$ cat src/rtl/icache_ic_pkg.sv
// Shared types and sizes for the thread-processor to ICache interconnect.
package icache_ic_pkg;

    localparam int unsigned NUM_TP = 32;
    localparam int unsigned SEL_W  = 5;

    typedef enum logic [1:0] {
        IDLE,
        BUSY,
        RELEASE
    } arb_state_t;

    typedef logic [SEL_W-1:0] tp_sel_t;

endpackage : icache_ic_pkg

$ cat src/rtl/rr_priority_pick.sv
// Round-robin pick: first set request scanning last+1, last+2, ... with wrap.
// Purely combinational so it can be shared with the data-return demux arbiter.
module rr_priority_pick #(
    parameter int unsigned NUM_REQ = icache_ic_pkg::NUM_TP,
    parameter int unsigned SEL_W   = icache_ic_pkg::SEL_W
) (
    input  logic [NUM_REQ-1:0] req,
    input  logic [SEL_W-1:0]   last,
    output logic [SEL_W-1:0]   winner,
    output logic               found
);

    // Scan from the slot after the previous owner; the previous owner comes last.
    always_comb begin
        int unsigned idx;
        idx    = 0;
        winner = '0;
        found  = 1'b0;
        for (int unsigned k = 1; k <= NUM_REQ; k++) begin
            idx = (32'(last) + k) % NUM_REQ;
            if (!found && req[SEL_W'(idx)]) begin
                found  = 1'b1;
                winner = SEL_W'(idx);
            end
        end
    end

endmodule : rr_priority_pick

$ cat src/rtl/icache_rr_arbiter.sv
// Round-robin arbiter feeding the 32:1 ICache address mux.
// Holds select/enable until the ICache acks, then inserts one idle turnaround
// cycle so the wired-OR address bus never sees two drivers.
// Optional: define ARB_TIMEOUT_EN to abort a BUSY owner after TIMEOUT_CYCLES.
module icache_rr_arbiter #(
    parameter int unsigned NUM_REQ        = icache_ic_pkg::NUM_TP,
    parameter int unsigned SEL_W          = icache_ic_pkg::SEL_W,
    parameter int unsigned TIMEOUT_CYCLES = 255
) (
    input  logic               clk,
    input  logic               reset,
    input  logic [NUM_REQ-1:0] req,
    input  logic               cache_ready,
    input  logic               cache_ack,
    output logic [SEL_W-1:0]   selectLine,
    output logic               enable,
    output logic [NUM_REQ-1:0] grant,
    output logic               busy,
    output logic               timeout_err
);

    import icache_ic_pkg::*;

    localparam logic [SEL_W-1:0] LAST_RST = SEL_W'(NUM_REQ - 1);

    arb_state_t         state_q, state_d;
    logic [SEL_W-1:0]   last_q, last_d;
    logic [SEL_W-1:0]   sel_d;
    logic               en_d, busy_d;
    logic [NUM_REQ-1:0] grant_d;
    logic [SEL_W-1:0]   winner;
    logic               found;

`ifdef ARB_TIMEOUT_EN
    localparam int unsigned CNT_W = $clog2(TIMEOUT_CYCLES + 1);

    logic [CNT_W-1:0] cnt_q, cnt_d;
    logic             terr_d;
`endif

    rr_priority_pick #(
        .NUM_REQ (NUM_REQ),
        .SEL_W   (SEL_W)
    ) u_pick (
        .req    (req),
        .last   (last_q),
        .winner (winner),
        .found  (found)
    );

    // Next-state and next-output decode.
    always_comb begin
        state_d = state_q;
        sel_d   = selectLine;
        en_d    = enable;
        grant_d = grant;
        busy_d  = busy;
        last_d  = last_q;
`ifdef ARB_TIMEOUT_EN
        cnt_d   = cnt_q;
        terr_d  = 1'b0;
`endif
        unique case (state_q)
            IDLE: begin
                if (found && cache_ready) begin
                    state_d = BUSY;
                    sel_d   = winner;
                    en_d    = 1'b1;
                    grant_d = NUM_REQ'(1) << winner;
                    busy_d  = 1'b1;
`ifdef ARB_TIMEOUT_EN
                    cnt_d   = '0;
`endif
                end
            end
            BUSY: begin
                if (cache_ack) begin
                    state_d = RELEASE;
                    en_d    = 1'b0;
                    grant_d = '0;
                    last_d  = selectLine;
                end
`ifdef ARB_TIMEOUT_EN
                // Abort a hung owner; it also loses priority like a normal release.
                else if (cnt_q == CNT_W'(TIMEOUT_CYCLES - 1)) begin
                    state_d = RELEASE;
                    en_d    = 1'b0;
                    grant_d = '0;
                    last_d  = selectLine;
                    terr_d  = 1'b1;
                end else begin
                    cnt_d = cnt_q + CNT_W'(1);
                end
`endif
            end
            RELEASE: begin
                state_d = IDLE;
                busy_d  = 1'b0;
            end
            default: begin
                state_d = IDLE;
                en_d    = 1'b0;
                grant_d = '0;
                busy_d  = 1'b0;
            end
        endcase
    end

    // State, pointer and registered outputs.
    always_ff @(posedge clk or posedge reset) begin
        if (reset) begin
            state_q    <= IDLE;
            last_q     <= LAST_RST;
            selectLine <= '0;
            enable     <= 1'b0;
            grant      <= '0;
            busy       <= 1'b0;
        end else begin
            state_q    <= state_d;
            last_q     <= last_d;
            selectLine <= sel_d;
            enable     <= en_d;
            grant      <= grant_d;
            busy       <= busy_d;
        end
    end

`ifdef ARB_TIMEOUT_EN
    // BUSY cycle counter and one-cycle abort pulse.
    always_ff @(posedge clk or posedge reset) begin
        if (reset) begin
            cnt_q       <= '0;
            timeout_err <= 1'b0;
        end else begin
            cnt_q       <= cnt_d;
            timeout_err <= terr_d;
        end
    end
`else
    assign timeout_err = 1'b0;
`endif

endmodule : icache_rr_arbiter
$ cat config.mk
export PLATFORM = asap7
export DESIGN_NAME = icache_rr_arbiter
export DESIGN_NICKNAME = d
export VERILOG_FILES = /design/src/rtl/icache_ic_pkg.sv /design/src/rtl/rr_priority_pick.sv /design/src/rtl/icache_rr_arbiter.sv
export SDC_FILE = /design/constraint.sdc
export NUM_CORES = 1
export LEC_CHECK = 0
export BUFFER_PORTS_ARGS = -buffer_cell BUFx2_ASAP7_75t_R
export CAP_MARGIN = 20
export CORE_MARGIN = 2.5
export CORE_UTILIZATION = 62
export CORNER = TC
export DETAILED_ROUTE_END_ITERATION = 7
export HOLD_SLACK_MARGIN = 8.0
export PLACE_DENSITY = 0.84
export SYNTH_ARGS = -nofsm -noshare
export SYNTH_HDL_FRONTEND = slang
export SYNTH_HIERARCHICAL = 1
export SYNTH_MINIMUM_KEEP_SIZE = 0
export SYNTH_SLANG_ARGS = --single-unit
$ cat constraint.sdc
# times in ps, capacitances in fF
create_clock -name clk -period 820 [get_ports clk]
set_clock_uncertainty 15 [all_clocks]
set_input_delay 41 -clock clk [delete_from_list [all_inputs] [get_ports clk]]
set_output_delay 41 -clock clk [all_outputs]
set_load 1 [all_outputs]
==> results_dict.tcl, run 1 <==
set metrics [dict create \
    status "finished clean" \
    fin_crit_sh_pct 98.6 \
    finalCriticalPeriod_ps 808 \
    design.core.area_sq_um 165 \
    finalMaxSlewViolations 0 \
    cts_sinks 46 \
    numCtsBuffers 5 \
    syn2layout_area_growth_pct 7.21 \
    worstReg2RegEnd "grant[11]$_DFFE_PP0P_" \
    yosysSeqAreaShare_pct 16.5 \
    post-cts-setup-buffers 0 \
    path_class "register to register" \
    tns_ps 0 \
    yosysUniqueCellTypes 48 \
    wire_per_inst_um 2.70 \
    slew_headroom_pct 35.1 \
    finalHoldViolations 0 \
    drv_cap 0 \
    htreeDepth 2 \
    crit_path_end_kind "register" \
    path_clk_slew_ps 27 \
    dieArea_sq_um 326 \
    final_common_cell "INVx1" \
    clockRootBuffer "BUFx4" \
    antenna_left 0 \
    routed_via_density 8.93 \
    crit_path_start_kind "register" \
    grt_pass1_vias 8235 \
    diodes 0 \
    num_rows 47 \
    setup_viol 0 \
    start_util_pct 64.1 \
    netlist_instances 928 \
    grt_use_total_pct 10.6 \
    layout-drive-gt1-share_pct 36.5 \
    vias 9974 \
    drcViolationCount 0 \
    clk_path_buf_depth 2 \
    place_hpwl_um 2470 \
    cts_tree "done" \
    path_max_fanout 34 \
    avgSynthCellArea_sq_um 0.114 \
    drtIter0Drc 454 \
    fill_cells 903 \
    insertion_delay_ps 59 \
    reg2reg_setup_slack_ps 12 \
    r2r_cells 18 \
    holdBufCountCts 0 \
    die_h_um 18.1 \
    regArea_sq_um 17.4 \
    hp-class "primary input to asynchronous set/reset pin" \
    final_cell_mix "113 x INVx1, 88 x OR3x1, 76 x OA211x2" \
    grt_pass1_wl_um 4480 \
    place.gp.congestion 0.679 \
    rsz0062_at_grt "no" \
    drt_first_pass_iters 4 \
    ys_seq_elements 46 \
    layout.nets 1058 \
    grt_max_degree 47 \
    fmax_mhz 1240 \
    ys_warn_count 33 \
    yosys_most_used_dff "DFFASRHQNx1" \
    use_m4_pct 4.43 \
    netlist_area_sq_um 106 \
    grt-busiest-layer "M2" \
    numPortBuffers 74 \
    async_flop_share_pct 100 \
    m2_usage_pct 23.1 \
    worstMarginPinSlew_ps 208 \
    post_cts_resized 0 \
    rr_startpoint "last_q[0]$_DFFE_PP1P_" \
    multi_input_area_sq_um 77.5 \
    io_pins 76 \
    drt_wl_total_um 3020 \
    die_w_um 18.1 \
    cp.arrival_ps 833 \
    required_ps 844 \
    overflow 0 \
    use_m3_pct 21.8 \
]
[metal layers]
metal / routed length (um) / vias to the layer above
M7: 0 / -
M6: 0 / 0
M5: 91 / 0
M4: 546 / 109
M3: 1450 / 1107
M2: 932 / 5152
M1: - / 3606
[per-stage QoR]
step | std cells | cell area [sq um] | setup slack, ps | hold WS [ps] | util (%)
3_3_place_gp | 1109 | 113 | 35.0 | 42.0 | 68.2
6_report | 1117 | 113 | 11.8 | 10.0 | 68.7
2_1_floorplan | 973 | 108 | 124 | 40.0 | -
4_1_cts | 1117 | 113 | 26.4 | 12.5 | 68.7
3_5_place_dp | 1109 | 113 | 31.8 | 42.4 | 68.2
5_1_grt | 1117 | 113 | 0.695 | 12.1 | 68.7
[critical path, stage by stage, from the launching register on]
cell and delay [ps]:
DFFASRHQNx1 75, INVx3 53, BUFx3 53, NAND2x1 15
OA211x2 38, OR3x1 31, OA211x2 41, NOR3x1 25
NOR2x1 27, AND5x2 48, BUFx6f 34, AND3x1 40
AND4x1 34, AO221x1 34, OR5x1 51, OR4x1 47
INVx1 29, NAND3x1 44, OAI22x1 29
[registers in the layout, indices dropped and copies added, names as in the netlist]
register,flops
busy,1
grant,32
last_q,5
selectLine,5
enable,1
state_q,2
[cell type report]
cell class / count / area share (%)
Clock buffer: 6 / 0.630
Clock inverter: 2 / 0.167
Inverter: 117 / 4.57
Multi-Input combinational cell: 709 / 68.3
Sequential cell: 46 / 15.4
Tap cell: 94 / 2.42
Tie cell: 47 / 1.81
Timing Repair Buffer: 96 / 6.76
[cells in the mapped netlist, types with 4 or more instances]
master,n,area (sq um)
AND2x2,48,4.20
AND3x1,61,5.34
AND4x1,40,4.08
AND5x1,8,0.933
AO211x2,4,0.933
AO21x1,49,4.29
AO221x1,8,1.17
AO31x2,7,1.63
AO32x1,11,1.28
AOI21x1,8,0.933
AOI22x1,4,0.583
BUFx12f,6,1.57
BUFx2,32,2.33
BUFx3,7,0.612
BUFx4f,4,0.467
BUFx6f,5,0.729
DFFASRHQNx1,46,17.4
INVx1,116,5.07
NAND2x1,67,5.86
NAND3x1,6,0.962
NOR2x1,14,1.22
NOR3x1,5,0.802
OA211x2,76,8.86
OA21x2,40,4.08
OA22x2,4,0.583
OA31x2,5,1.09
OA33x2,22,3.21
OAI21x1,18,2.10
OAI22x1,34,4.96
OR2x2,19,1.66
OR3x1,88,7.70
OR4x1,16,1.63
XNOR2x2,30,4.81
[cells by family (layout without fill, tap and decap cells)]
family / after synthesis / count (layout) / synth area share [%]
AND/OR/NAND/NOR: 379 / 379 / 33.5
XOR/XNOR: 32 / 32 / 4.85
buffers and inverters: 171 / 221 / 10.2
AO/OA/AOI/OAI: 298 / 298 / 34.9
other: 2 / 47 / 0.0827
flip-flops: 46 / 46 / 16.5
[worst max path at each step]
stage / from / end / slack, ps
3_3_place_gp: last_q[0]$_DFFE_PP1P_ / grant[11]$_DFFE_PP0P_ / 35
2_1_floorplan: last_q[1]$_DFFE_PP1P_ / grant[0]$_DFFE_PP0P_ / 124
5_1_grt: last_q[0]$_DFFE_PP1P_ / grant[11]$_DFFE_PP0P_ / 0.7
4_1_cts: last_q[0]$_DFFE_PP1P_ / grant[11]$_DFFE_PP0P_ / 26
6_report: last_q[0]$_DFFE_PP1P_ / grant[11]$_DFFE_PP0P_ / 12
3_5_place_dp: last_q[0]$_DFFE_PP1P_ / grant[11]$_DFFE_PP0P_ / 32
Power of run 1 is not shown: default switching activity piles up to over one toggle a cycle in this logic, so the estimate is an artifact.
==> run 2, diff against run 1 <==
--- a/config.mk
+++ b/config.mk
@@ -5,14 +5,17 @@
 export SDC_FILE = /design/constraint.sdc
 export NUM_CORES = 1
 export LEC_CHECK = 0
+export ABC_AREA = 1
 export BUFFER_PORTS_ARGS = -buffer_cell BUFx2_ASAP7_75t_R
 export CAP_MARGIN = 20
 export CORE_MARGIN = 2.5
-export CORE_UTILIZATION = 62
+export CORE_UTILIZATION = 63
 export CORNER = TC
 export DETAILED_ROUTE_END_ITERATION = 7
 export HOLD_SLACK_MARGIN = 8.0
-export PLACE_DENSITY = 0.84
+export MAX_ROUTING_LAYER = M5
+export PLACE_DENSITY = 0.85
+export REMOVE_ABC_BUFFERS = 1
 export SYNTH_ARGS = -nofsm -noshare
 export SYNTH_HDL_FRONTEND = slang
 export SYNTH_HIERARCHICAL = 1
==> run 2 against run 1 <==
Against the previous run:
- register-to-register slack got worse by 70 ps
- hold slack improved by 1.2 ps
- critical endpoint is now grant[26]$_DFFE_PP0P_
- core utilization rose by 13 points
- global-route usage rose by 5.7 points
- synthesized cell count rose by 30%
- area after synthesis rose by 26%
- highest routed layer unchanged
- worst setup slack got worse by 70 ps
- final area rose by 49%
- the flow now finishes with violations (negative setup slack)
- largest cell class unchanged
- cell count rose by 49%
==> results_dict.tcl, run 2 <==
set metrics [dict create \
    status "complete, but fails checks" \
    violations "negative setup slack" \
    path_class "register to register" \
    netlist_instances 1210 \
    diodes 0 \
    dpl.cell_count 1606 \
    largest_reg_flops 32 \
    path_clk_slew_ps 29 \
    hp-class "primary input to asynchronous set/reset pin" \
    grt_pass1_vias 11300 \
    slew_headroom_pct 34.0 \
    yosysUniqueCellTypes 40 \
    synth.area.top_cells "NAND2x1 15%, DFFASRHQNx1 13%, NOR2x1 13%" \
    drv_cap 0 \
    place_hpwl_um 3160 \
    place.gp.congestion 0.743 \
    finalCriticalPeriod_ps 878 \
    finalHoldViolations 0 \
    largest_register "grant" \
    required_ps 846 \
    num_rows 53 \
    yosysTopAreaCellShare_pct 15.2 \
    grt_max_degree 47 \
    crit_path_start_kind "register" \
    synth.most_common_cell "NAND2x1" \
    setup_ws_ps -58.4 \
    start_util_pct 64.3 \
    rsz0062_at_grt "yes" \
    yosysSeqAreaShare_pct 13.1 \
    htreeDepth 2 \
    worstMarginPinSlew_ps 211 \
    vias 12700 \
    numPortBuffers 74 \
    place_ws_ps -37.0 \
    syn2layout_area_growth_pct 27.1 \
    crit_path_end_kind "register" \
    netlist_area_sq_um 133 \
    drt_wl_total_um 4420 \
    critPathMaxStageDelay_ps 73 \
    clk_path_buf_depth 2 \
    dieArea_sq_um 382 \
    synth_common_cells "231 x NAND2x1, 194 x NOR2x1, 147 x INVx1" \
    reg.largest.list "grant x32, last_q x5, selectLine x5" \
    async_flop_share_pct 100 \
    crit_path_top_delay_cell "DFFASRHQNx1" \
    antenna_left 0 \
    design.core.area_sq_um 207 \
    drt_first_pass_iters 6 \
    insertion_delay_ps 61 \
    fmax_mhz 1140 \
    overflow 0 \
    yosysTopAreaCell "NAND2x1" \
    final_common_cell "BUFx3" \
    fill_cells 743 \
    cts_sinks 46 \
    reg2reg_setup_slack_ps -58 \
    layout.nets 1594 \
    avgSynthCellArea_sq_um 0.110 \
    die_h_um 19.5 \
    cts_tree "done" \
    numCtsBuffers 5 \
    drtIter0Drc 283 \
    grt_pass1_wl_um 6200 \
    wire_per_inst_um 2.65 \
    ys_warn_count 33 \
    clockRootBuffer "BUFx4" \
    layout-drive-gt1-share_pct 34.3 \
    final_cells 1665 \
    path_max_fanout 31 \
    setup_viol 39 \
    finalMaxSlewViolations 0 \
    yosys_most_used_dff "DFFASRHQNx1" \
    ys_seq_elements 46 \
    die_w_um 19.5 \
    grt_use_total_pct 16.3 \
    cp_common_cell "NOR3x1" \
    routed_via_density 7.65 \
    io_pins 76 \
    cp.arrival_ps 905 \
    fin_crit_sh_pct 107 \
    final_cell_mix "223 x BUFx3, 214 x NAND2x1, 183 x NOR2x1" \
    drcViolationCount 0 \
]
run 2: changes by cell type after synthesis, sizes merged, moves of 55 or more:
cell	previous run	this run
AOI21	8	77
NAND2	67	237
NAND3	6	72
NOR2	15	200
OA211	76	5
OAI21	18	108
OR3	89	34
run 2: layout make-up:
class | count | area (sq um) | area share [%]
Timing Repair Buffer | 347 | 32.3 | 19.1
Tap cell | 106 | 3.09 | 1.83
Tie cell | 47 | 2.06 | 1.22
Multi-Input combinational cell | 954 | 106 | 62.7
Sequential cell | 46 | 17.4 | 10.3
Clock inverter | 2 | 0.190 | 0.112
Inverter | 156 | 7.28 | 4.30
Clock buffer | 6 | 0.714 | 0.422
Timing Repair inverter | 1 | 0.0583 | 0.0345
run 2: logic make-up after synthesis:
logic type | Yosys count | share of synthesized area [%]
flops | 46 | 13.1
buf+inv | 208 | 9.56
xor+xnor | 21 | 2.53
other cells | 2 | 0.0657
compound gates | 259 | 22.1
simple gates | 674 | 52.7
run 2: timing repair:
item	4_1_cts	5_1_grt
setup buffers	29	16
setup endpoints to repair	34	40
hold buffers	2	0
endpoints found under the hold margin	1	0
resized for setup	52	38
pin swaps	33	39
gates cloned	4	0
run 2: per-stage QoR:
stage	hold slack, ps	setup TNS [ps]	cell area [sq um]	utilization [%]
6_report	11.2	-1724	169	81.7
5_1_grt	15.1	-2360	169	81.7
4_1_cts	12.2	-461	166	80.0
3_5_place_dp	42.5	-778	159	76.9
3_3_place_gp	42.0	-454	159	76.9
2_1_floorplan	35.2	-15682	129	-
run 2: critical path, delay by kind of cell, from the launching register on:
family	cells	cell delay, ps
AO/OA/AOI/OAI	1	26
buffers and inverters	5	131
flip-flops	1	73
AND/OR/NAND/NOR	27	586
run 2: per-layer routing:
layer | up-vias | wire length, um | global-route usage (%)
M1 | 4527 | - | -
M2 | 6716 | 1230 | 25.0
M3 | 1283 | 2320 | 28.8
M4 | 205 | 603 | 2.39
M5 | 0 | 268 | 3.53
M6 | 0 | 0 | -
M7 | - | 0 | -
run 2: worst paths after layout:
path	from	to	cells after the start
worst min register to register	last_q[4]$_DFFE_PP1P_	last_q[4]$_DFFE_PP1P_	1
max in group asynchronous	reset	last_q[1]$_DFFE_PP1P_	2
worst max-delay path	last_q[0]$_DFFE_PP1P_	grant[26]$_DFFE_PP0P_	33
min in group clk	cache_ready	enable$_DFFE_PP0P_	4
worst min-delay path	reset	grant[7]$_DFFE_PP0P_	2
worst max register to register	last_q[0]$_DFFE_PP1P_	grant[26]$_DFFE_PP0P_	33
Power of run 2 is left out for the same reason.
==> run 3, diff against run 2 <==
--- a/config.mk
+++ b/config.mk
@@ -14,7 +14,7 @@
 export DETAILED_ROUTE_END_ITERATION = 7
 export HOLD_SLACK_MARGIN = 8.0
 export MAX_ROUTING_LAYER = M5
-export PLACE_DENSITY = 0.85
+export PLACE_DENSITY = 0.92
 export REMOVE_ABC_BUFFERS = 1
 export SYNTH_ARGS = -nofsm -noshare
 export SYNTH_HDL_FRONTEND = slang
==> run 3 against run 2 <==
Against the previous run:
- the flow still finishes with violations (negative setup slack)
- hold slack better by 0.38 ps
- final area down 2.0%
- non-clock buffer count down 44
- worst setup slack worse by 20 ps
- global-route usage up 1.1 points
==> results_dict.tcl, run 3 (synthesis results as in run 2) <==
set metrics [dict create \
    layout.nets 1550 \
    design.core.area_sq_um 207 \
    path_delay_family "simple AND/OR/NAND/NOR gates" \
    drcViolationCount 0 \
    grt_pass1_wl_um 6570 \
    largest_register "grant" \
    setup_ws_ps -78.5 \
    crit_path_start_kind "register" \
    cts_tree "done" \
    finalHoldViolations 0 \
    fill_cells 736 \
    cts_sinks 46 \
    htreeDepth 2 \
    grt_use_total_pct 17.3 \
    hp-class "primary input to asynchronous set/reset pin" \
    start_util_pct 64.3 \
    violations "negative setup slack" \
    path_class "register to register" \
    finalCriticalPeriod_ps 898 \
    reg.largest.list "grant x32, last_q x5, selectLine x5" \
    insertion_delay_ps 62 \
    crit_path_top_delay_cell "DFFASRHQNx1" \
    io_pins 76 \
    syn2layout_area_growth_pct 24.5 \
    overflow 0 \
    fin_crit_sh_pct 110 \
    finalMaxSlewViolations 0 \
    largest_reg_flops 32 \
    status "complete, but fails checks" \
    drv_cap 0 \
    rsz0062_at_grt "yes" \
    clk_path_buf_depth 2 \
    antenna_left 0 \
    layout-drive-gt1-share_pct 32.3 \
    slew_headroom_pct 32.1 \
    drtIter0Drc 336 \
    routed_via_density 8.07 \
    numPortBuffers 74 \
    num_rows 53 \
    path_clk_slew_ps 32 \
    diodes 0 \
    vias 13100 \
    critPathMaxStageDelay_ps 76 \
    wire_per_inst_um 2.89 \
    worstMarginPinSlew_ps 217 \
    required_ps 846 \
    path_max_fanout 8 \
    cp.arrival_ps 925 \
    final_cell_mix "210 x NAND2x1, 185 x NOR2x1, 176 x BUFx3" \
    fmax_mhz 1110 \
    drt_first_pass_iters 6 \
    grt_max_degree 47 \
    crit_path_end_kind "register" \
    die_w_um 19.5 \
    dieArea_sq_um 382 \
    place.gp.congestion 0.724 \
    final_util_pct 80.1 \
    clockRootBuffer "BUFx4" \
    place_hpwl_um 3120 \
    grt_pass1_vias 11700 \
    setup_viol 40 \
    drt_wl_total_um 4680 \
    final_common_cell "NAND2x1" \
    die_h_um 19.5 \
    crit_buf_inv 6 \
    numCtsBuffers 5 \
]
run 3: cell count changes in the layout (fill, tap and decap cells not counted), sizes merged:
cell	previous run	this run
BUF	353	308
CKINVDC	0	1
run 3: routing by layer:
metal	wire [um]	track usage (%)
M4	689	3.56
M6	0	-
M5	315	4.57
M7	0	-
M2	1200	25.1
M3	2470	30.6
run 3: final timing paths:
path                                            start                         to  slack (ps)  depth (start not counted)
worst min register to register  last_q[3]$_DFFE_PP1P_      last_q[3]$_DFFE_PP1P_          45                          1
worst max-delay path            last_q[0]$_DFFE_PP1P_      grant[17]$_DFFE_PP0P_         -78                         32
max in group asynchronous                       reset      last_q[3]$_DFFE_PP1P_         690                          2
worst min-delay path                            reset  selectLine[4]$_DFFE_PP0P_          12                          2
worst max register to register  last_q[0]$_DFFE_PP1P_      grant[17]$_DFFE_PP0P_         -78                         32
min in group clk                          cache_ready  selectLine[1]$_DFFE_PP0P_          18                          4
run 3: repair_timing:
item / 4_1_cts / 5_1_grt
resized for setup: 66 / 31
setup buffers: 42 / 16
pin swaps: 52 / 37
hold buffers: 2 / 0
cloned: 8 / 1
endpoints found under the hold margin: 1 / 0
endpoints found under the setup margin: 35 / 39
run 3: layout make-up:
cell class	count	area, sq um	area share (%)
multi-input cells	954	106	63.8
repair buffers	303	29.0	17.5
flip-flops and latches	46	17.4	10.5
inverters	156	7.33	4.42
well taps	106	3.09	1.86
tie cells	47	2.06	1.24
clock buffers	5	0.510	0.308
clock inverters	3	0.496	0.299
repair inverters	1	0.0729	0.0440
run 3: per-stage QoR:
step                std cells  area [sq um]  worst slack [ps]  hold slack (ps)  setup TNS, ps
floorplan                1203           129              -415             35.2         -15682
global placement         1546           154             -19.3             41.7           -418
detailed placement       1546           154             -49.0             43.3          -1348
CTS                      1606           163             -17.8             12.6           -352
global route             1621           166             -92.6             11.2          -2837
finish                   1621           166             -78.5             11.6          -2327
Power of run 3 is left out for the same reason.
